This design was run with a modified .lib file in place of the original IHP SG13G2 PDK's. Gate delays, capacitances and power were changed (see the excerpt below), so these are not the results of the original IHP SG13G2. The PDK's .lef, .gds and wire RC files are unchanged.

===== config.mk =====
export PLATFORM = ihp-sg13g2
export DESIGN_NAME = fifo_rd_stream
export DESIGN_NICKNAME = d
export VERILOG_FILES = /design/src/rtl/fifo_rd_pkg.sv /design/src/rtl/fifo_rd_skid.sv /design/src/rtl/fifo_rd_stream.sv
export SDC_FILE = /design/constraint.sdc
export NUM_CORES = 1
export LEC_CHECK = 0
export BUFFER_PORTS_ARGS = -buffer_cell sg13g2_buf_2
export CORE_ASPECT_RATIO = 0.7
export CORE_MARGIN = 25
export CORE_UTILIZATION = 45
export CTS_CLUSTER_DIAMETER = 80
export CTS_CLUSTER_SIZE = 8
export DETAILED_ROUTE_END_ITERATION = 7
export HOLD_SLACK_MARGIN = 0.06
export LIB_FILES = /design/modified/sg13g2_stdcell_typ_1p20V_25C.lib
export PLACE_DENSITY_LB_ADDON = 0.1
export SLEW_MARGIN = 10
export SYNTH_ARGS = -nofsm -noshare
export SYNTH_HDL_FRONTEND = slang
export SYNTH_SLANG_ARGS = --single-unit
export TNS_END_PERCENT = 20

===== constraint.sdc =====
create_clock -name clk -period 1.8 [get_ports clk]
set_clock_uncertainty 0.15 [all_clocks]
set_input_delay 0.36 -clock clk [delete_from_list [all_inputs] [get_ports clk]]
set_output_delay 0.36 -clock clk [all_outputs]
set_load 0.01 [all_outputs]

===== src/rtl/fifo_rd_pkg.sv =====
// Shared types and constants for the FIFO read-side stream engine.
package fifo_rd_pkg;

   localparam int DATA_WIDTH_DEF = 8;
   localparam int BURST_CNT_W    = 16;

   typedef enum logic [1:0] {
      BUF_EMPTY = 2'd0,
      BUF_ONE   = 2'd1,
      BUF_TWO   = 2'd2
   } buf_state_t;

endpackage


===== src/rtl/fifo_rd_skid.sv =====
// Two-entry holding buffer between the FIFO read port and the stream output.
// Entry order is head (presented) then tail; the state doubles as the occupancy count.
module fifo_rd_skid
   import fifo_rd_pkg::*;
#(
   parameter int DATA_WIDTH = DATA_WIDTH_DEF
) (
   input  logic                  clk,
   input  logic                  rst_n,
   input  logic                  cap,
   input  logic [DATA_WIDTH-1:0] cap_data,
   input  logic                  pop,
   output logic [DATA_WIDTH-1:0] head,
   output buf_state_t            state
);

   buf_state_t            state_q, state_d;
   logic [DATA_WIDTH-1:0] head_q, head_d;
   logic [DATA_WIDTH-1:0] tail_q, tail_d;

   always_comb begin
      state_d = state_q;
      head_d  = head_q;
      tail_d  = tail_q;
      case (state_q)
         BUF_EMPTY: begin
            if (cap) begin
               head_d  = cap_data;
               state_d = BUF_ONE;
            end
         end
         BUF_ONE: begin
            case ({cap, pop})
               2'b10: begin
                  tail_d  = cap_data;
                  state_d = BUF_TWO;
               end
               2'b01: state_d = BUF_EMPTY;
               2'b11: head_d = cap_data;
               default: ;
            endcase
         end
         BUF_TWO: begin
            // Issue credits keep a capture from landing here without a pop.
            if (pop) begin
               head_d = tail_q;
               if (cap) tail_d = cap_data;
               else     state_d = BUF_ONE;
            end
         end
         default: state_d = BUF_EMPTY;
      endcase
   end

   always_ff @(posedge clk or negedge rst_n) begin
      if (!rst_n) begin
         state_q <= BUF_EMPTY;
         head_q  <= '0;
         tail_q  <= '0;
      end else begin
         state_q <= state_d;
         head_q  <= head_d;
         tail_q  <= tail_d;
      end
   end

   assign head  = head_q;
   assign state = state_q;

endmodule


===== src/rtl/fifo_rd_stream.sv =====
// Drains a synchronous FIFO into a valid/ready stream, hiding the one-cycle read latency.
// Optional FIFO_RD_STREAM_STATS_EN adds word_cnt / stall_cnt counters.
module fifo_rd_stream
   import fifo_rd_pkg::*;
#(
   parameter int DATA_WIDTH = DATA_WIDTH_DEF,
   parameter int BURST_LEN  = 4,
   parameter int BUF_DEPTH  = 2
) (
   input  logic                  clk,
   input  logic                  rst_n,
   input  logic                  rd_enable,
   input  logic                  fifo_empty,
   input  logic [DATA_WIDTH-1:0] fifo_data_out,
   output logic                  fifo_r_en,
   output logic [DATA_WIDTH-1:0] m_data,
   output logic                  m_valid,
   output logic                  m_last,
   input  logic                  m_ready
`ifdef FIFO_RD_STREAM_STATS_EN
   ,
   output logic [31:0]           word_cnt,
   output logic [31:0]           stall_cnt
`endif
);

   localparam logic [BURST_CNT_W-1:0] LAST_IDX = BURST_CNT_W'(BURST_LEN - 1);

   buf_state_t             buf_state;
   logic [1:0]             buf_cnt;
   logic                   pop;
   logic [2:0]             occ, lim;
   logic                   inflight_q, inflight_d;
   logic [BURST_CNT_W-1:0] burst_cnt_q, burst_cnt_d;

   assign buf_cnt = buf_state;
   assign m_valid = (buf_state != BUF_EMPTY);
   assign pop     = m_valid & m_ready;

   // A read may issue when buffered + in-flight words fit, counting the slot a pop frees now.
   assign occ       = {1'b0, buf_cnt} + {2'b00, inflight_q};
   assign lim       = 3'(BUF_DEPTH) + {2'b00, pop};
   assign fifo_r_en = rst_n & rd_enable & ~fifo_empty & (occ < lim);

   assign m_last = m_valid & (burst_cnt_q == LAST_IDX);

   always_comb begin
      inflight_d  = fifo_r_en;
      burst_cnt_d = burst_cnt_q;
      if (pop)
         burst_cnt_d = (burst_cnt_q == LAST_IDX) ? '0 : burst_cnt_q + 1'b1;
   end

   always_ff @(posedge clk or negedge rst_n) begin
      if (!rst_n) begin
         inflight_q  <= 1'b0;
         burst_cnt_q <= '0;
      end else begin
         inflight_q  <= inflight_d;
         burst_cnt_q <= burst_cnt_d;
      end
   end

   fifo_rd_skid #(
      .DATA_WIDTH (DATA_WIDTH)
   ) u_skid (
      .clk      (clk),
      .rst_n    (rst_n),
      .cap      (inflight_q),
      .cap_data (fifo_data_out),
      .pop      (pop),
      .head     (m_data),
      .state    (buf_state)
   );

`ifdef FIFO_RD_STREAM_STATS_EN
   logic [31:0] word_cnt_q, word_cnt_d;
   logic [31:0] stall_cnt_q, stall_cnt_d;

   always_comb begin
      word_cnt_d  = word_cnt_q + {31'd0, pop};
      stall_cnt_d = stall_cnt_q + {31'd0, m_valid & ~m_ready};
   end

   always_ff @(posedge clk or negedge rst_n) begin
      if (!rst_n) begin
         word_cnt_q  <= '0;
         stall_cnt_q <= '0;
      end else begin
         word_cnt_q  <= word_cnt_d;
         stall_cnt_q <= stall_cnt_d;
      end
   end

   assign word_cnt  = word_cnt_q;
   assign stall_cnt = stall_cnt_q;
`endif

endmodule


===== ihp-sg13g2_excerpts/config.mk =====
# Excerpt of ihp-sg13g2/config.mk
# A value set with ?= is a default, which the design's own settings replace.
export DONT_USE_CELLS += \
sg13g2_lgcp_1 \
sg13g2_sighold \
sg13g2_slgcp_1 \
sg13g2_dfrbp_2
export IO_PLACER_V ?= Metal2
export IO_PLACER_H ?= Metal3
export CORE_MARGIN ?= 17.5
export PLACE_DENSITY ?= 0.65
export MIN_ROUTING_LAYER    ?= Metal2
export MAX_ROUTING_LAYER    ?= Metal5

===== ihp-sg13g2_excerpts/tech.lef =====
# Excerpt of ihp-sg13g2/lef/sg13g2_tech.lef
LAYER Metal2
  TYPE ROUTING ;
  DIRECTION VERTICAL ;
  PITCH 0.48 ;
  WIDTH 0.20 ;
END Metal2
LAYER Metal3
  TYPE ROUTING ;
  DIRECTION HORIZONTAL ;
  PITCH 0.42 ;
  WIDTH 0.20 ;
END Metal3
LAYER Metal4
  TYPE ROUTING ;
  DIRECTION VERTICAL ;
  PITCH 0.48 ;
  WIDTH 0.20 ;
END Metal4
LAYER Metal5
  TYPE ROUTING ;
  DIRECTION HORIZONTAL ;
  PITCH 0.42 ;
  WIDTH 0.20 ;
END Metal5
# Excerpt of ihp-sg13g2/lef/sg13g2_stdcell.lef
SITE CoreSite
  CLASS CORE ;
  SIZE 0.48 BY 3.78 ;
END CoreSite

===== ihp-sg13g2_excerpts/setRC.tcl =====
# Excerpt of ihp-sg13g2/setRC.tcl
# Resistance in kohm and capacitance in pF, per um of wire. Final timing uses extracted values instead.
set_layer_rc -layer Metal2 -resistance 2.53519E-03 -capacitance 1.69121E-04
set_layer_rc -layer Metal3 -resistance 1.54329E-03 -capacitance 1.82832E-04
set_layer_rc -layer Metal4 -resistance 6.31424E-04 -capacitance 1.66454E-04
set_layer_rc -layer Metal5 -resistance 6.84051E-04 -capacitance 8.57431E-05
set_wire_rc -signal -resistance 2.07259E-03 -capacitance 1.73072E-04
set_wire_rc -clock -resistance 2.48603E-03 -capacitance 1.44812E-04

===== ihp-sg13g2_excerpts/modified/cells.lib =====
/* modified .lib (not the original values) */
/* An excerpt, not the whole library; the values are the modified ones that the flow read. It holds,
   for a selection of cell families, the type with the most total area after synthesis of the first
   run. Some cells of the worst setup path after layout of the first run are included. Delay tables
   are given for some arcs of that path, cut to the rows and columns near its slews and loads. Where
   several tables fit an arc's edges, the slowest sets its delay; tables that set no delay on this
   path are left out. The other tables are samples, cut to their first index points. Everything else
   is left out. */
/* /design/modified/sg13g2_stdcell_typ_1p20V_25C.lib (modified) */
library (sg13g2_stdcell_typ_1p20V_25C) {
  delay_model : table_lookup;
  capacitive_load_unit (1,pf);
  leakage_power_unit : "1pW";
  time_unit : "1ns";
  voltage_unit : "1V";
  nom_voltage : 1.2;
  power_lut_template (POWER_7x7ds1) {
    variable_1 : input_transition_time;
    variable_2 : total_output_net_capacitance;
  }
  lu_table_template (TIMING_DELAY_7x7ds1) {
    variable_1 : input_net_transition;
    variable_2 : total_output_net_capacitance;
  }
  power_lut_template (passive_POWER_7x1ds1) {
    variable_1 : input_transition_time;
  }
  cell (sg13g2_a21oi_1) {
    area : 9.072;
    cell_leakage_power : 64.1071;
    pin (Y) {
      direction : "output";
      function : "!((A1*A2)+B1)";
      timing () {
        related_pin : "A1";
        timing_sense : negative_unate;
        timing_type : combinational;
        cell_rise (TIMING_DELAY_7x7ds1) {
          index_1 ("0.0186, 0.0966, 0.174");
          index_2 ("0.001, 0.0234");
          values ( \
            "0.0614524, 0.234101", \
            "0.0951686, 0.276622", \
            "0.113625, 0.312372" \
          );
        }
      }
    }
    pin (A1) {
      direction : "input";
      capacitance : 0.00310434;
    }
    pin (A2) {
      direction : "input";
      capacitance : 0.00314097;
    }
    pin (B1) {
      direction : "input";
      capacitance : 0.00296464;
    }
  }
  cell (sg13g2_and4_1) {
    area : 14.5152;
    cell_leakage_power : 74.4354;
    pin (X) {
      direction : "output";
      function : "(A*B*C*D)";
      timing () {
        related_pin : "A";
        timing_sense : positive_unate;
        timing_type : combinational;
        cell_rise (TIMING_DELAY_7x7ds1) {
          index_1 ("0.0186, 0.0966, 0.174");
          index_2 ("0.001, 0.0234");
          values ( \
            "0.106956, 0.184851", \
            "0.135228, 0.213768", \
            "0.158319, 0.237721" \
          );
        }
      }
    }
    pin (A) {
      direction : "input";
      capacitance : 0.00229868;
    }
    pin (B) {
      direction : "input";
      capacitance : 0.00242092;
    }
    pin (C) {
      direction : "input";
      capacitance : 0.00241645;
    }
    pin (D) {
      direction : "input";
      capacitance : 0.00242418;
    }
  }
  cell (sg13g2_buf_1) {
    area : 7.2576;
    pin (X) {
      direction : "output";
      function : "A";
      timing () {
        related_pin : "A";
        timing_sense : positive_unate;
        timing_type : combinational;
        cell_rise (TIMING_DELAY_7x7ds1) {
          index_1 ("0.0186, 0.0966");
          index_2 ("0.001, 0.0234, 0.039");
          values ( \
            "0.0834975, 0.193729, 0.266937", \
            "0.139397, 0.250703, 0.32403" \
          );
        }
      }
    }
    pin (A) {
      direction : "input";
      capacitance : 0.00230866;
    }
  }
  cell (sg13g2_buf_8) {
    area : 23.5872;
    cell_leakage_power : 574.933;
    pin (X) {
      direction : "output";
      function : "A";
    }
    pin (A) {
      direction : "input";
      capacitance : 0.0087371;
    }
  }
  cell (sg13g2_dfrbpq_1) {
    area : 48.9888;
    cell_leakage_power : 255.258;
    pin (Q) {
      direction : "output";
      function : "IQ";
    }
    pin (CLK) {
      direction : "input";
      capacitance : 0.00240962;
      internal_power () {
        rise_power (passive_POWER_7x1ds1) {
          index_1 ("0.0186, 0.0966");
          values ( \
            "0.0104945, 0.0101275" \
          );
        }
      }
    }
    pin (D) {
      direction : "input";
      capacitance : 0.00123507;
    }
    pin (RESET_B) {
      direction : "input";
      capacitance : 0.00442539;
    }
    ff (IQ,IQN) {
      clear : "RESET_B'";
      clocked_on : "CLK";
      next_state : "D";
    }
  }
  cell (sg13g2_dfrbpq_2) {
    area : 50.8032;
    pin (Q) {
      direction : "output";
      function : "IQ";
      timing () {
        related_pin : "CLK";
        timing_sense : non_unate;
        timing_type : rising_edge;
        cell_rise (TIMING_DELAY_7x7ds1) {
          index_1 ("0.0186, 0.0966, 0.174");
          index_2 ("0.001, 0.0468");
          values ( \
            "0.232796, 0.332551", \
            "0.284989, 0.384731", \
            "0.320694, 0.420414" \
          );
        }
      }
    }
    pin (CLK) {
      direction : "input";
      capacitance : 0.00241778;
    }
    pin (D) {
      direction : "input";
      capacitance : 0.00123825;
    }
    pin (RESET_B) {
      direction : "input";
      capacitance : 0.00446373;
    }
    ff (IQ,IQN) {
      clear : "RESET_B'";
      clocked_on : "CLK";
      next_state : "D";
    }
  }
  cell (sg13g2_inv_1) {
    area : 5.4432;
    cell_leakage_power : 44.7323;
    pin (Y) {
      direction : "output";
      function : "!(A)";
      timing () {
        related_pin : "A";
        timing_sense : negative_unate;
        timing_type : combinational;
        cell_rise (TIMING_DELAY_7x7ds1) {
          index_1 ("0.0186, 0.0966");
          index_2 ("0.001, 0.0234");
          values ( \
            "0.0234438, 0.0967825", \
            "0.0454101, 0.145212" \
          );
        }
      }
    }
    pin (A) {
      direction : "input";
      capacitance : 0.00355564;
    }
  }
  cell (sg13g2_mux2_1) {
    area : 18.144;
    cell_leakage_power : 108.389;
    pin (X) {
      direction : "output";
      function : "(!S*A0)+(S*A1)";
      timing () {
        related_pin : "A0";
        timing_sense : positive_unate;
        timing_type : combinational;
        cell_rise (TIMING_DELAY_7x7ds1) {
          index_1 ("0.0186, 0.0966, 0.174");
          index_2 ("0.001, 0.0234, 0.039");
          values ( \
            "0.126753, 0.240055, 0.311273", \
            "0.18373, 0.297566, 0.368939", \
            "0.222503, 0.337772, 0.409374" \
          );
        }
      }
      internal_power () {
        related_pin : "S";
        rise_power (POWER_7x7ds1) {
          index_1 ("0.0186, 0.0966");
          index_2 ("0.001, 0.0234, 0.039");
          values ( \
            "0.0106198, 0.0110651, 0.0110973", \
            "0.010513, 0.0109357, 0.011004" \
          );
        }
      }
    }
    pin (A0) {
      direction : "input";
      capacitance : 0.00233566;
    }
    pin (A1) {
      direction : "input";
      capacitance : 0.00242307;
    }
    pin (S) {
      direction : "input";
      capacitance : 0.00424226;
    }
  }
  cell (sg13g2_nand3_1) {
    area : 9.072;
    cell_leakage_power : 83.6974;
    pin (Y) {
      direction : "output";
      function : "!(A*B*C)";
    }
    pin (A) {
      direction : "input";
      capacitance : 0.00267819;
    }
    pin (B) {
      direction : "input";
      capacitance : 0.00279883;
    }
    pin (C) {
      direction : "input";
      capacitance : 0.00277063;
    }
  }
  cell (sg13g2_nand4_1) {
    area : 10.8864;
    pin (Y) {
      direction : "output";
      function : "!(A*B*C*D)";
      timing () {
        related_pin : "B";
        timing_sense : negative_unate;
        timing_type : combinational;
        cell_fall (TIMING_DELAY_7x7ds1) {
          index_1 ("0.0186, 0.0966");
          index_2 ("0.001, 0.0234");
          values ( \
            "0.124641, 0.436096", \
            "0.169933, 0.492144" \
          );
        }
      }
    }
    pin (A) {
      direction : "input";
      capacitance : 0.00267006;
    }
    pin (B) {
      direction : "input";
      capacitance : 0.00279962;
    }
    pin (C) {
      direction : "input";
      capacitance : 0.00281704;
    }
    pin (D) {
      direction : "input";
      capacitance : 0.00278939;
    }
  }
  cell (sg13g2_nor2b_1) {
    area : 9.072;
    cell_leakage_power : 85.9703;
    pin (Y) {
      direction : "output";
      function : "!(A+!B_N)";
    }
    pin (A) {
      direction : "input";
      capacitance : 0.00353741;
    }
    pin (B_N) {
      direction : "input";
      capacitance : 0.00274178;
    }
  }
  cell (sg13g2_nor4_2) {
    area : 21.7728;
    pin (Y) {
      direction : "output";
      function : "!(A+B+C+D)";
      timing () {
        related_pin : "B";
        timing_sense : negative_unate;
        timing_type : combinational;
        cell_rise (TIMING_DELAY_7x7ds1) {
          index_1 ("0.174, 0.3294, 0.6408");
          index_2 ("0.001, 0.0468");
          values ( \
            "0.139387, 0.403393", \
            "0.160773, 0.441243", \
            "0.186577, 0.508584" \
          );
        }
      }
    }
    pin (A) {
      direction : "input";
      capacitance : 0.00696824;
    }
    pin (B) {
      direction : "input";
      capacitance : 0.00691776;
    }
    pin (C) {
      direction : "input";
      capacitance : 0.00686319;
    }
    pin (D) {
      direction : "input";
      capacitance : 0.0066961;
    }
  }
  cell (sg13g2_o21ai_1) {
    area : 9.072;
    cell_leakage_power : 120.308;
    pin (Y) {
      direction : "output";
      function : "!((A1+A2)*B1)";
      timing () {
        related_pin : "A1";
        timing_sense : negative_unate;
        timing_type : combinational;
        cell_rise (TIMING_DELAY_7x7ds1) {
          index_1 ("0.0186, 0.0966");
          index_2 ("0.001, 0.0234, 0.039");
          values ( \
            "0.0648363, 0.216918, 0.321054", \
            "0.0924879, 0.248351, 0.352762" \
          );
        }
      }
    }
    pin (A1) {
      direction : "input";
      capacitance : 0.00316926;
    }
    pin (A2) {
      direction : "input";
      capacitance : 0.00314016;
    }
    pin (B1) {
      direction : "input";
      capacitance : 0.00301705;
    }
  }
  cell (sg13g2_or2_2) {
    area : 10.8864;
    cell_leakage_power : 164.757;
    pin (X) {
      direction : "output";
      function : "(A+B)";
      timing () {
        related_pin : "A";
        timing_sense : positive_unate;
        timing_type : combinational;
        cell_rise (TIMING_DELAY_7x7ds1) {
          index_1 ("0.0186, 0.0966");
          index_2 ("0.001, 0.0468");
          values ( \
            "0.0639143, 0.13266", \
            "0.103797, 0.17328" \
          );
        }
      }
    }
    pin (A) {
      direction : "input";
      capacitance : 0.00289819;
    }
    pin (B) {
      direction : "input";
      capacitance : 0.00269468;
    }
  }
  cell (sg13g2_xnor2_1) {
    area : 14.5152;
    cell_leakage_power : 116.86;
    pin (Y) {
      direction : "output";
      function : "!(A^B)";
      timing () {
        related_pin : "B";
        timing_sense : positive_unate;
        timing_type : combinational;
        when : "A";
        cell_fall (TIMING_DELAY_7x7ds1) {
          index_1 ("0.174, 0.3294");
          index_2 ("0.001, 0.0234");
          values ( \
            "0.147203, 0.25909", \
            "0.182375, 0.297377" \
          );
        }
      }
      internal_power () {
        related_pin : "B";
        rise_power (POWER_7x7ds1) {
          index_1 ("0.0186, 0.0966, 0.174");
          index_2 ("0.001, 0.0234, 0.039");
          values ( \
            "0.00723874, 0.00720866, 0.00704443", \
            "0.0069319, 0.00707536, 0.0070405", \
            "0.00693698, 0.00708804, 0.007038" \
          );
        }
      }
    }
    pin (A) {
      direction : "input";
      capacitance : 0.00545314;
    }
    pin (B) {
      direction : "input";
      capacitance : 0.00493566;
    }
  }
}

The following results are with the modified .lib, not the original.
## Word level (Yosys, flattened, before mapping)

Index checks and enable logic that the tools add are counted.

- $add $sub $neg: 3
- Reduce and logical (&&, ||, !) cells: 7
- Multipliers: 0
- Bitwise gates (word level): 6
- Equality and inequality tests: 13
- Shift-type cells: 0
- $lt $le $gt $ge: 1
- Mux-type cells: 13
- Div/mod/pow operators: 0

Operator list:

| operator | count |
|---|---|
| 8-bit 2-to-1 mux | 5 |
| 8-bit one-hot mux with 3 select lines | 1 |
| 16-bit by 1-bit adder with 16-bit output (second input constant) | 1 |
| 16-bit by 2-bit == test with 1-bit output (second input constant) | 1 |
| 16-bit 2-to-1 mux | 1 |
| 8-bit one-hot mux with 2 select lines | 1 |
| 4-bit AND reduction | 3 |
| 2-bit inequality test (second input constant) | 5 |
| 2-bit == test (second input constant) | 3 |
| 2-bit 2-to-1 mux | 3 |
| 2-bit one-hot mux with 3 select lines | 1 |
| 1-bit AND | 5 |
| 2-bit by 1-bit == test with 1-bit output (second input constant) | 2 |
| 2-bit one-hot mux with 2 select lines | 1 |
| 2-bit nonzero test | 2 |
| 2-bit by 1-bit adder with 3-bit output | 1 |
| 2-bit by 1-bit adder with 3-bit output (first input constant) | 1 |
| 3-bit less-than comparator | 1 |
| 3-bit by 2-bit inequality test with 1-bit output (second input constant) | 1 |
| 3-bit nonzero test | 1 |
| 2-bit logical NOT | 1 |
| 2-bit by 1-bit inequality test with 1-bit output (second input constant) | 1 |
| 1-bit NOT | 1 |

- Latch bits: 0
- Memory bits (read-only): 0
- Bits in registers: 35
- Memory bits (writable): 0
- Memories kept: 0
- Logic and storage cells: 48
- Bits of input ports: 13

## Logic depth before layout (Yosys ltp)

Gate-level depths: netlist of the first run.

- Depth in word-level cells: 5
- Gate-level depth with buffers: 6
- Depth with buffers taken out: 4

## By module

A second synthesis of the first run with hierarchy kept.

- Cells, all modules: 135
- Area total of the unflattened synthesis: 2962.9 µm²

By module, submodules not included:

| module | times used | area an instance (µm²) | cells each |
|---|---|---|---|
| fifo_rd_skid | 1 | 1522.2 | 63 |
| fifo_rd_stream | 1 | 1440.6 | 72 |

## Worst setup path before layout of the first run

No wires, ideal clock.

- Kind: input-to-reg
- From: input m_ready
- To: register u_skid.head_q[0] (netlist: u_skid.head[0])
- Path slack: 155 ps
- Data arrival time: 1315 ps
- Library setup time: 179 ps
- Stages on the path: 5
- Path through: nand2b_1 nand2_1 and2_1 buf_1 mux2_1

- Cells in the longest elaborated chain, start to end: 4
- Elaborated cells between the ends (all ways): 5

RTL lines:

| item | RTL line | text |
|---|---|---|
| start: declaration | fifo_rd_stream.sv:19 | `input logic m_ready` |
| 1-bit AND * | fifo_rd_stream.sv:38 | `assign pop = m_valid & m_ready;` |
| 2-bit == test | fifo_rd_skid.sv:33 | `case ({cap, pop})` |
| 2-bit inequality test (no source line) | n/a |  |
| 4-bit AND reduction (no source line) * | n/a |  |
| end signal: assignment | fifo_rd_skid.sv:58 | `head_q <= '0;` |
| end signal: assignment | fifo_rd_skid.sv:62 | `head_q <= head_d;` |
| end: declaration | fifo_rd_skid.sv:18 | `logic [DATA_WIDTH-1:0] head_q, head_d;` |

Every way passes the cells marked *; elsewhere a longest branch is shown, timed or not.
A chain may end at the register's enable or synchronous reset.

## Worst setup path in the final report of the first run

- From: register burst_cnt_q[2]
- To: register burst_cnt_q[12]

- Cells in the longest elaborated chain, start to end: 2
- Elaborated cells between the ends (all ways): 3

RTL lines:

| item | RTL line | text |
|---|---|---|
| start: declaration | fifo_rd_stream.sv:34 | `logic [BURST_CNT_W-1:0] burst_cnt_q, burst_cnt_d;` |
| start signal: assignment | fifo_rd_stream.sv:60 | `burst_cnt_q <= burst_cnt_d;` |
| 16-bit by 1-bit adder with 16-bit output or 16-bit by 2-bit == test with 1-bit output (tied branches) | fifo_rd_stream.sv:51 | `burst_cnt_d = (burst_cnt_q == LAST_IDX) ? '0 : burst_cnt_q + 1'b1;` |
| 16-bit 2-to-1 mux * | fifo_rd_stream.sv:51 |  |

Marked as above.

## The excerpt's cells in the synthesized netlist of the first run

Cells by type:

| cell | count | area of all instances (µm²) |
|---|---|---|
| dfrbpq_1 | 35 | 1714.6 |
| mux2_1 | 24 | 435.5 |
| xnor2_1 | 14 | 203.2 |
| nand3_1 | 7 | 63.5 |
| o21ai_1 | 7 | 63.5 |
| and4_1 | 3 | 43.5 |
| nor2b_1 | 4 | 36.3 |
| buf_8 | 1 | 23.6 |
| nand4_1 | 2 | 21.8 |
| nor4_2 | 1 | 21.8 |
| a21oi_1 | 2 | 18.1 |
| buf_1 | 2 | 14.5 |
| or2_2 | 1 | 10.9 |
| inv_1 | 1 | 5.4 |
| other types (11) | 26 | 244.9 |
| total | 130 | 2921.2 |

## Worst setup path after layout of the first run, arc by arc

Extracted parasitics: loads include the wires, and delays are computed at the effective capacitance, not at the whole load.

- Kind: reg-to-reg
- Launch clock arrival: 0.4094 ns

Arc by arc:

| cell | pins | edges | input wire delay (ns) | input transition (ns) | load capacitance (pF) | arc delay (ns) | output arrival (ns) |
|---|---|---|---|---|---|---|---|
| dfrbpq_2 | CLK->Q | rise->rise | 0.0000 | 0.0690 | 0.0129 | 0.2923 | 0.7017 |
| buf_1 | A->X | rise->rise | 0.0000 | 0.0552 | 0.0055 | 0.1321 | 0.8339 |
| nand3_1 | C->Y | rise->fall | 0.0001 | 0.0553 | 0.0140 | 0.2618 | 1.0957 |
| nor4_2 | B->Y | fall->rise | 0.0002 | 0.2397 | 0.0199 | 0.2601 | 1.3560 |
| buf_8 | A->X | rise->rise | 0.0004 | 0.2151 | 0.0314 | 0.2356 | 1.5920 |
| nand4_1 | B->Y | rise->fall | 0.0006 | 0.0624 | 0.0073 | 0.2397 | 1.8322 |
| xnor2_1 | B->Y | fall->fall | 0.0001 | 0.2229 | 0.0026 | 0.1666 | 1.9988 |

- Data arrival time: 1.9989 ns
- Required time: 1.8965 ns
- Path slack: -0.1023 ns

The following results are with the modified .lib, not the original.
==> impl_metrics.toml, run 1 <==
[global_route]
grt-ovfl-total = 0
grt_max_degree = 9
track_usage_pct = 4.239
grt_pass1_wl_um = 7862
antenna_found_initial = 0
grt_pass1_vias = 1198

[logic_synthesis]
yosys_warnings = 1
syn_nets = 143
yosys_register_bits = 35
synth.top_cell.area_share_pct = 58.70
syn-instance-count = 130
yosysMostFrequentCell = "dfrbpq_1"
synth_flop_cell = "dfrbpq_1"
ys_top_cells_by_area = "dfrbpq_1 59%, mux2_1 15%, xnor2_1 7.0%"
synth_common_cells = "35 x dfrbpq_1, 24 x mux2_1, 14 x xnor2_1"
yosysTopAreaCell = "dfrbpq_1"
synth-seq-area-share_pct = 58.70
mappedNetlistArea_um2 = 2921
avgSynthCellArea_um2 = 22.47
synth.distinct_cells = 25

[floorplanning]
rows = 17
start_util_pct = 47.59
taps = 0
core_area_um2 = 6138
design.die.area_um2 = 17180
io_pins = 24
die-height_um = 117.4
die_w_um = 146.3

[routing]
drt_iter0_drc = 52
num_vias = 1134
final_antenna_net_count = 0
drc = 0
drtPass1Iterations = 4
wl_per_cell_um = 25.10
wirelength_um = 4895
vias_per_cell = 5.815

[worst_setup_path]
critPathMaxFanout = 8
cp-start-kind = "flip-flop"
crit_path_end_kind = "flip-flop"
crit_buf_inv = 2
critPathKind = "reg -> reg"
cp_top_family = "simple AND/OR/NAND/NOR gates"
path_cells = "buf_1 -> nand3_1 -> nor4_2 -> buf_8 -> nand4_1 -> xnor2_1"
crit_path_top_delay_cell = "dfrbpq_2"
arrival_ps = 2000
crit_path_max_incr_delay_ps = 290
reg2reg_slack_ps = -100
required_ps = 1900

[sta]
setup_viol = 7
grt_setup_unrepaired = "yes"
max_freq_ghz = 0.5257
drv_fanout = 0
slew_viol_final = 0
min_period_ps = 1902
maxSlewHeadroom_pct = 85.94
tightestPinTransition_ps = 352.5
finalHoldViolations = 0
final.setup.tns_ps = -325.1
setup_ws_ps = -102.3
fin_crit_sh_pct = 105.7

[hold_path]
min_path_type = "in -> reg"

[clocking]
cts_sinks = 35
h-tree-depth = 3
clock-root-buffer = "buf_4"
cts_tree = "done"
clk_path_buf_depth = 2
clk_pin_slew_ps = 70
cts_buffers = 9
clk_latency_ps = 410

[final_layout]
area_growth_pct = 25.03
drive_gt1_share_pct = 31.28
utilization_pct = 59.50
fillers = 309
final_nets = 205
finalNonFillerCells = 195
diodes = 0

[placed_design]
hpwl_um = 3528
io_buffers = 23
gp_congestion = 0.4941
dp.cells = 169

[run_status]
status = "finished with violations"
violations = "setup timing"

[pwr]
ir_worst_vdd_v = 0.003946
p_leak_uw = 0.1239
power_density_nw_per_um2 = 564.1

[run]
drv_cap = 0
-- path summary, 6_finish.rpt --
path                               endpoint             start  depth (start not counted)
max                         burst_cnt_q[12]    burst_cnt_q[2]                          6
min                        u_skid.tail_q[1]  fifo_data_out[1]                          2
max in group asynchronous    burst_cnt_q[2]             rst_n                          3
min in group asynchronous    burst_cnt_q[0]             rst_n                          1
min reg2reg                 burst_cnt_q[15]   burst_cnt_q[15]                          1
max reg2reg                 burst_cnt_q[12]    burst_cnt_q[2]                          6
-- area by class of cell --
type / count / area (um^2) / share of cell area (%)
clock buffers: 14 / 176.0 / 4.819
inverters: 1 / 5.443 / 0.1490
flip-flops and latches: 35 / 1724 / 47.19
multi-input cells: 91 / 1199 / 32.84
repair buffers: 54 / 547.9 / 15.00
-- cell usage in the layout, fill, tap and decap left out, types with 6 or more instances in the layout --
cell type	instances
buf_1	20
buf_2	32
buf_4	9
buf_8	6
dfrbpq_1	30
mux2_1	24
nand3_1	7
o21ai_1	7
xnor2_1	14
-- logic make-up (layout without fill, tap and decap cells) --
kind of cell	count (synthesis)	count (layout)	synth area share, %
multiplexers	24	24	14.91
AND/OR/NAND/NOR	43	43	14.66
flip-flops	35	35	58.70
buffers and inverters	4	69	1.491
AO/OA/AOI/OAI	9	9	2.795
XOR/XNOR	15	15	7.453
-- report_power, final --
| part | switching [uW] | internal [uW] |
|---|---|---|
| sequential | 53.5 | 1210 |
| combinational | 129 | 228 |
| clock | 172 | 271 |
| total | 355 | 1710 |
-- registers in the layout, summed over array words and instances, names as in the netlist --
name,flops
inflight_q,1
u_skid.tail_q,8
u_skid.head,8
burst_cnt_q,16
u_skid.state,2
-- stage by stage --
step           hold WS, ps  area [um^2]  setup WS (ps)  power [uW]
3_3_place_gp         227.6         3280          13.53        1561
3_5_place_dp         231.9         3280         -73.20        1566
6_report             128.4         3652         -102.3        2060
2_1_floorplan        208.7         2921          155.3        1432
5_1_grt              78.18         3652         -188.5        2158
4_1_cts              109.6         3640         -78.98        2077
-- timing repair --
action / 4_1_cts / 5_1_grt
endpoints found under the setup margin: 3 / 19
setup buffers: 11 / 1
hold buffers: 1 / 0
resized for setup: 17 / 2
pin swaps: 7 / 5
endpoints found under the hold margin: 1 / 0
-- layer usage --
layer   wire (um)  vias up  share of wire (%)  GRT usage [%]
Metal4         95        0                1.9         0.1062
Metal5          0        -                  0              0
Metal3       2184       22                 45          6.714
Metal1          -      615                  -              -
Metal2       2615      497                 53          10.60
Power figures use the tool's default switching activity.
==> run 2: changes to the inputs <==
--- a/constraint.sdc
+++ b/constraint.sdc
@@ -3,3 +3,3 @@
 set_input_delay 0.36 -clock clk [delete_from_list [all_inputs] [get_ports clk]]
 set_output_delay 0.36 -clock clk [all_outputs]
-set_load 0.01 [all_outputs]
+set_load 0.05 [all_outputs]
The following results are with the modified .lib, not the original.
==> run 2 against run 1 <==
The flow still finishes with violations (setup timing). Largest power group unchanged. Clock power about the same. Critical path depth down 1. Largest cell class unchanged. Count of clock-buffer cells in the layout unchanged. Critical path type is now reg -> out.
==> impl_metrics.toml, run 2 (synthesis gave the netlist of run 1 again) <==
[run_status]
status = "finished with violations"
violations = "setup timing"

[worst_setup_path]
crit_path_end_kind = "primary output"
reg2reg_to = "burst_cnt_q[15]"
cp-start-kind = "flip-flop"
reg2reg_slack_ps = 20
cp-endpoint = "m_last"
required_ps = 1290
critPathMaxFanout = 2
r2r-start = "burst_cnt_q[0]"
reg2regPathDepth = 6
startpoint = "burst_cnt_q[2]"
arrival_ps = 1380
critPathKind = "reg -> out"

[global_route]
grt_max_degree = 9
use_metal2_pct = 10.17
track_usage_pct = 4.349
antenna_found_initial = 0
busiest_layer = "Metal2"
grt-ovfl-total = 0
grt_pass1_vias = 1305
gr-usage-metal4_pct = 0.1062
grt_pass1_wl_um = 8006
grt_use_metal3_pct = 7.426

[floorplanning]
taps = 0
io_pins = 24
start_util_pct = 47.59
die_w_um = 146.3
rows = 17
design.die.area_um2 = 17180
die-height_um = 117.4
core_area_um2 = 6138

[placed_design]
dp.cells = 170
placed_area_um2 = 3271
hpwl_um = 3544
io_buffers = 23
gp_congestion = 0.4933

[final_layout]
area_growth_pct = 24.22
regMostFlops = "burst_cnt_q"
mostFrequentLayoutCells = "31 x dfrbpq_1, 28 x buf_2, 24 x mux2_1"
largest_reg_flops = 16
final_area_um2 = 3629
utilization_pct = 59.12
final_nets = 204
diodes = 0
seqCellArea_um2 = 1722
final_common_cell = "dfrbpq_1"
multi_input_area_um2 = 1192
drive_gt1_share_pct = 27.84
finalNonFillerCells = 194
fillers = 318

[run]
drv_cap = 0

[sta]
drv_fanout = 0
min_period_ps = 1888
finalHoldViolations = 0
tightestPinTransition_ps = 322.0
holdWs_ps = 112.9
setup_ws_ps = -87.83
grt_setup_unrepaired = "yes"
setup_viol = 2
max_freq_ghz = 0.5297
maxSlewHeadroom_pct = 87.16
fin_crit_sh_pct = 104.9
slew_viol_final = 0

[pwr]
clock_power_share_pct = 20.8
p_seq_share_pct = 58.8
p_int_uw = 1688
power_frac_comb_pct = 20.3
p_leak_uw = 0.1243
ir_worst_vdd_v = 0.004363
power_density_nw_per_um2 = 590.2
p_sw_share_pct = 21.20
p_switching_uw = 454.0

[clocking]
h-tree-depth = 3
cts_sinks = 35
clock-root-buffer = "buf_4"
clk_latency_ps = 420
clk_path_buf_depth = 2
clk_pin_slew_ps = 70
cts_buffers = 9
cts_tree = "done"

[routing]
drc = 0
drtPass1Iterations = 4
drt_iter0_drc = 65
wirelength_um = 5085
wl_per_cell_um = 26.21
vias_per_cell = 6.052
final_antenna_net_count = 0
num_vias = 1174

[hold_path]
min_path_type = "in -> reg"
## run 2: critical path, cell delays in order (launching register included)
cell and delay, ps:
dfrbpq_1 270, buf_2 150, nor4_2 80, and4_1 200, and2_1 110, buf_8 150
## run 2: how the worst min path moves through the flow
stage | startpoint | endpoint | slack [ps] | cells past startpoint
2_1_floorplan | burst_cnt_q[15] | burst_cnt_q[15] | 210 | 1
3_3_place_gp | burst_cnt_q[15] | burst_cnt_q[15] | 220 | 1
3_5_place_dp | burst_cnt_q[15] | burst_cnt_q[15] | 240 | 1
4_1_cts | fifo_data_out[7] | u_skid.tail_q[7] | 100 | 2
5_1_grt | fifo_data_out[7] | u_skid.tail_q[7] | 80 | 2
6_report | fifo_data_out[6] | u_skid.tail_q[6] | 110 | 2
## run 2: repair_timing
action                                 in CTS  in global routing
hold buffers                                1                  0
endpoints found under the hold margin       1                  0
setup buffers                               5                  5
gates cloned                                0                  0
pin swaps                                   5                  3
gates resized for setup                    15                  2
setup endpoints to repair                   3                 16
## run 2: per-stage QoR
stage | power, uW | TNS (ps) | worst slack (ps)
after global placement | 1656 | 0 | 36.27
after detailed placement | 1664 | -256.8 | -41.93
after CTS | 2135 | -171.7 | -106.6
after floorplan | 1523 | 0 | 149.6
after global routing | 2229 | -1154 | -195.1
final | 2142 | -124.6 | -87.83
## run 2: cell type report
class                   count  share of cell area [%]
clock buffers              14                   4.850
inverters                   1                  0.1500
multi-input cells          91                   32.85
flip-flops and latches     35                   47.45
repair buffers             53                   14.70
## run 2: power by group through the flow
stage               registers [uW]  clock network, uW  logic [uW]
global placement              1270                  0         386
floorplan                     1370                  0         157
global route                  1270                486         470
finish                        1260                446         435
detailed placement            1270                  0         390
CTS                           1260                452         422
## run 2: layer usage
metal | part of all wire, % | up-vias | wire, um
Metal5 | 0.29 | - | 15
Metal4 | 3.2 | 3 | 163
Metal3 | 47 | 24 | 2396
Metal2 | 49 | 533 | 2510
Metal1 | - | 614 | -
==> run 3: changes to the inputs <==
- CORE_ASPECT_RATIO: 0.7 -> not set
- GPL_TIMING_DRIVEN: not set -> 0
The following results are with the modified .lib, not the original.
==> run 3 against run 2 <==
Critical path depth unchanged. Highest routed layer is now Metal4. Global-route usage about the same. The run still ends with setup timing unresolved. Sequential power about the same. Die area is 0.75% lower. Fmax rose by 2.6%. Critical endpoint unchanged. First-iteration DRC count is 29% higher. Design area shrank 0.15%. Combinational power shrank 5.5%. Setup slack improved by 48 ps. Total power shrank 0.63%. Clock power about the same. Wire length shrank 0.12%.
==> impl_metrics.toml, run 3 (synthesis gave the netlist of run 1 again) <==
[clocking]
cts_tree = "done"
cts_buffers = 9
clk_latency_ps = 410
cts_sinks = 35
clk_pin_slew_ps = 70
clock-root-buffer = "buf_4"
clk_path_buf_depth = 2
h-tree-depth = 3

[routing]
wl_per_cell_um = 27.45
dr_wl_metal4_um = 55
vias_per_cell = 6.016
route.metal3.wl_um = 2276
final_antenna_net_count = 0
wirelength_um = 5079
wl_metal2_um = 2746
num_vias = 1113
drtPass1Iterations = 4
drc = 0
drt_iter0_drc = 84

[worst_setup_path]
reg2regPathDepth = 5
critPathKind = "reg -> out"
required_ps = 1290
startpoint = "burst_cnt_q[1]"
arrival_ps = 1330
cp-start-kind = "flip-flop"
reg2reg_to = "burst_cnt_q[12]"
r2r-start = "burst_cnt_q[3]"
critPathMaxFanout = 2
reg2reg_slack_ps = -30
crit_path_end_kind = "primary output"

[pwr]
clock_power_share_pct = 21.1
power_density_nw_per_um2 = 587.3
p_leak_uw = 0.1187
p_switching_uw = 446.6
p_int_uw = 1681
p_seq_share_pct = 59.6
power_frac_comb_pct = 19.3
ir_worst_vdd_v = 0.004303
p_sw_share_pct = 20.98
p_total_uw = 2128

[final_layout]
mostFrequentLayoutCells = "25 x buf_2, 24 x mux2_1, 23 x dfrbpq_1"
diodes = 0
largest_reg_flops = 16
drive_gt1_share_pct = 34.59
utilization_pct = 60.15
final_nets = 195
final_common_cell = "buf_2"
area_growth_pct = 24.04
regMostFlops = "burst_cnt_q"

[sta]
fin_crit_sh_pct = 102.2
holdWs_ps = 109.0
finalHoldViolations = 0
setup_ws_ps = -40.13
grt_setup_unrepaired = "yes"
tightestPinTransition_ps = 374.4
min_period_ps = 1840
drv_fanout = 0
setup_viol = 4
slew_viol_final = 0
final.setup.tns_ps = -100.4
maxSlewHeadroom_pct = 85.07
max_freq_ghz = 0.5434

[floorplanning]
rows = 20
taps = 0
die_w_um = 130.6
core_area_um2 = 6024
io_pins = 24
start_util_pct = 48.49
die-height_um = 130.6
design.die.area_um2 = 17050

[placed_design]
io_buffers = 23
gp_congestion = 0.5022
dpl_worst_slack_ps = -660.6
hpwl_um = 3485

[hold_path]
min_path_type = "in -> async"

[run_status]
violations = "setup timing"
status = "finished with violations"

[global_route]
grt_pass1_vias = 1203
antenna_found_initial = 0
grt_max_degree = 9
track_usage_pct = 4.328
grt_pass1_wl_um = 8092
grt-ovfl-total = 0

[run]
drv_cap = 0
==> run 3: worst max-delay path, stage by stage, from the launching register on <==
cell and delay (ps):
dfrbpq_2 290, nand2_2 130, nor3_2 80, and4_1 160
and2_1 110, buf_8 160
==> run 3: cell type report <==
cell class / instances / area, um^2
Fill cell: 317 / 2400
Sequential cell: 35 / 1736
Multi-Input combinational cell: 91 / 1196
Timing Repair Buffer: 43 / 500.8
Clock buffer: 14 / 176.0
Buffer: 1 / 9.072
Inverter: 1 / 5.443
==> run 3: power groups by stage <==
stage	combinational, uW	clock, uW	sequential, uW
finish	411	448	1270
global route	440	490	1280
CTS	405	456	1270
detailed placement	355	0	1290
global placement	347	0	1280
floorplan	157	0	1370
==> run 3: worst max path at each step <==
stage	endpoint	slack, ps	cells after the start
after CTS	m_last	-60	5
after detailed placement	fifo_r_en	-660	7
final	m_last	-40	5
after floorplan	u_skid.head[0]	150	5
after global routing	m_last	-140	4
after global placement	fifo_r_en	-290	4
==> run 3: routing by layer <==
layer | track usage [%] | part of all wire [%] | vias to the layer above
Metal4 | 0 | 1.1 | 0
Metal1 | - | - | 597
Metal3 | 7.019 | 45 | 15
Metal2 | 10.69 | 54 | 501
Metal5 | 0 | 0 | -
==> run 3: metrics by stage <==
| stage | area (um^2) | instances |
|---|---|---|
| finish | 3623 | 185 |
| global route | 3623 | 185 |
| CTS | 3563 | 182 |
| detailed placement | 3195 | 162 |
| global placement | 3130 | 153 |
| floorplan | 2921 | 130 |
==> run 3: timing repair <==
| item | CTS | global route |
|---|---|---|
| hold buffers | 1 | 0 |
| endpoints found under the setup margin | 24 | 20 |
| setup buffers | 8 | 3 |
| resized for setup | 31 | 5 |
| endpoints found under the hold margin | 1 | 0 |
| pin swaps | 5 | 4 |
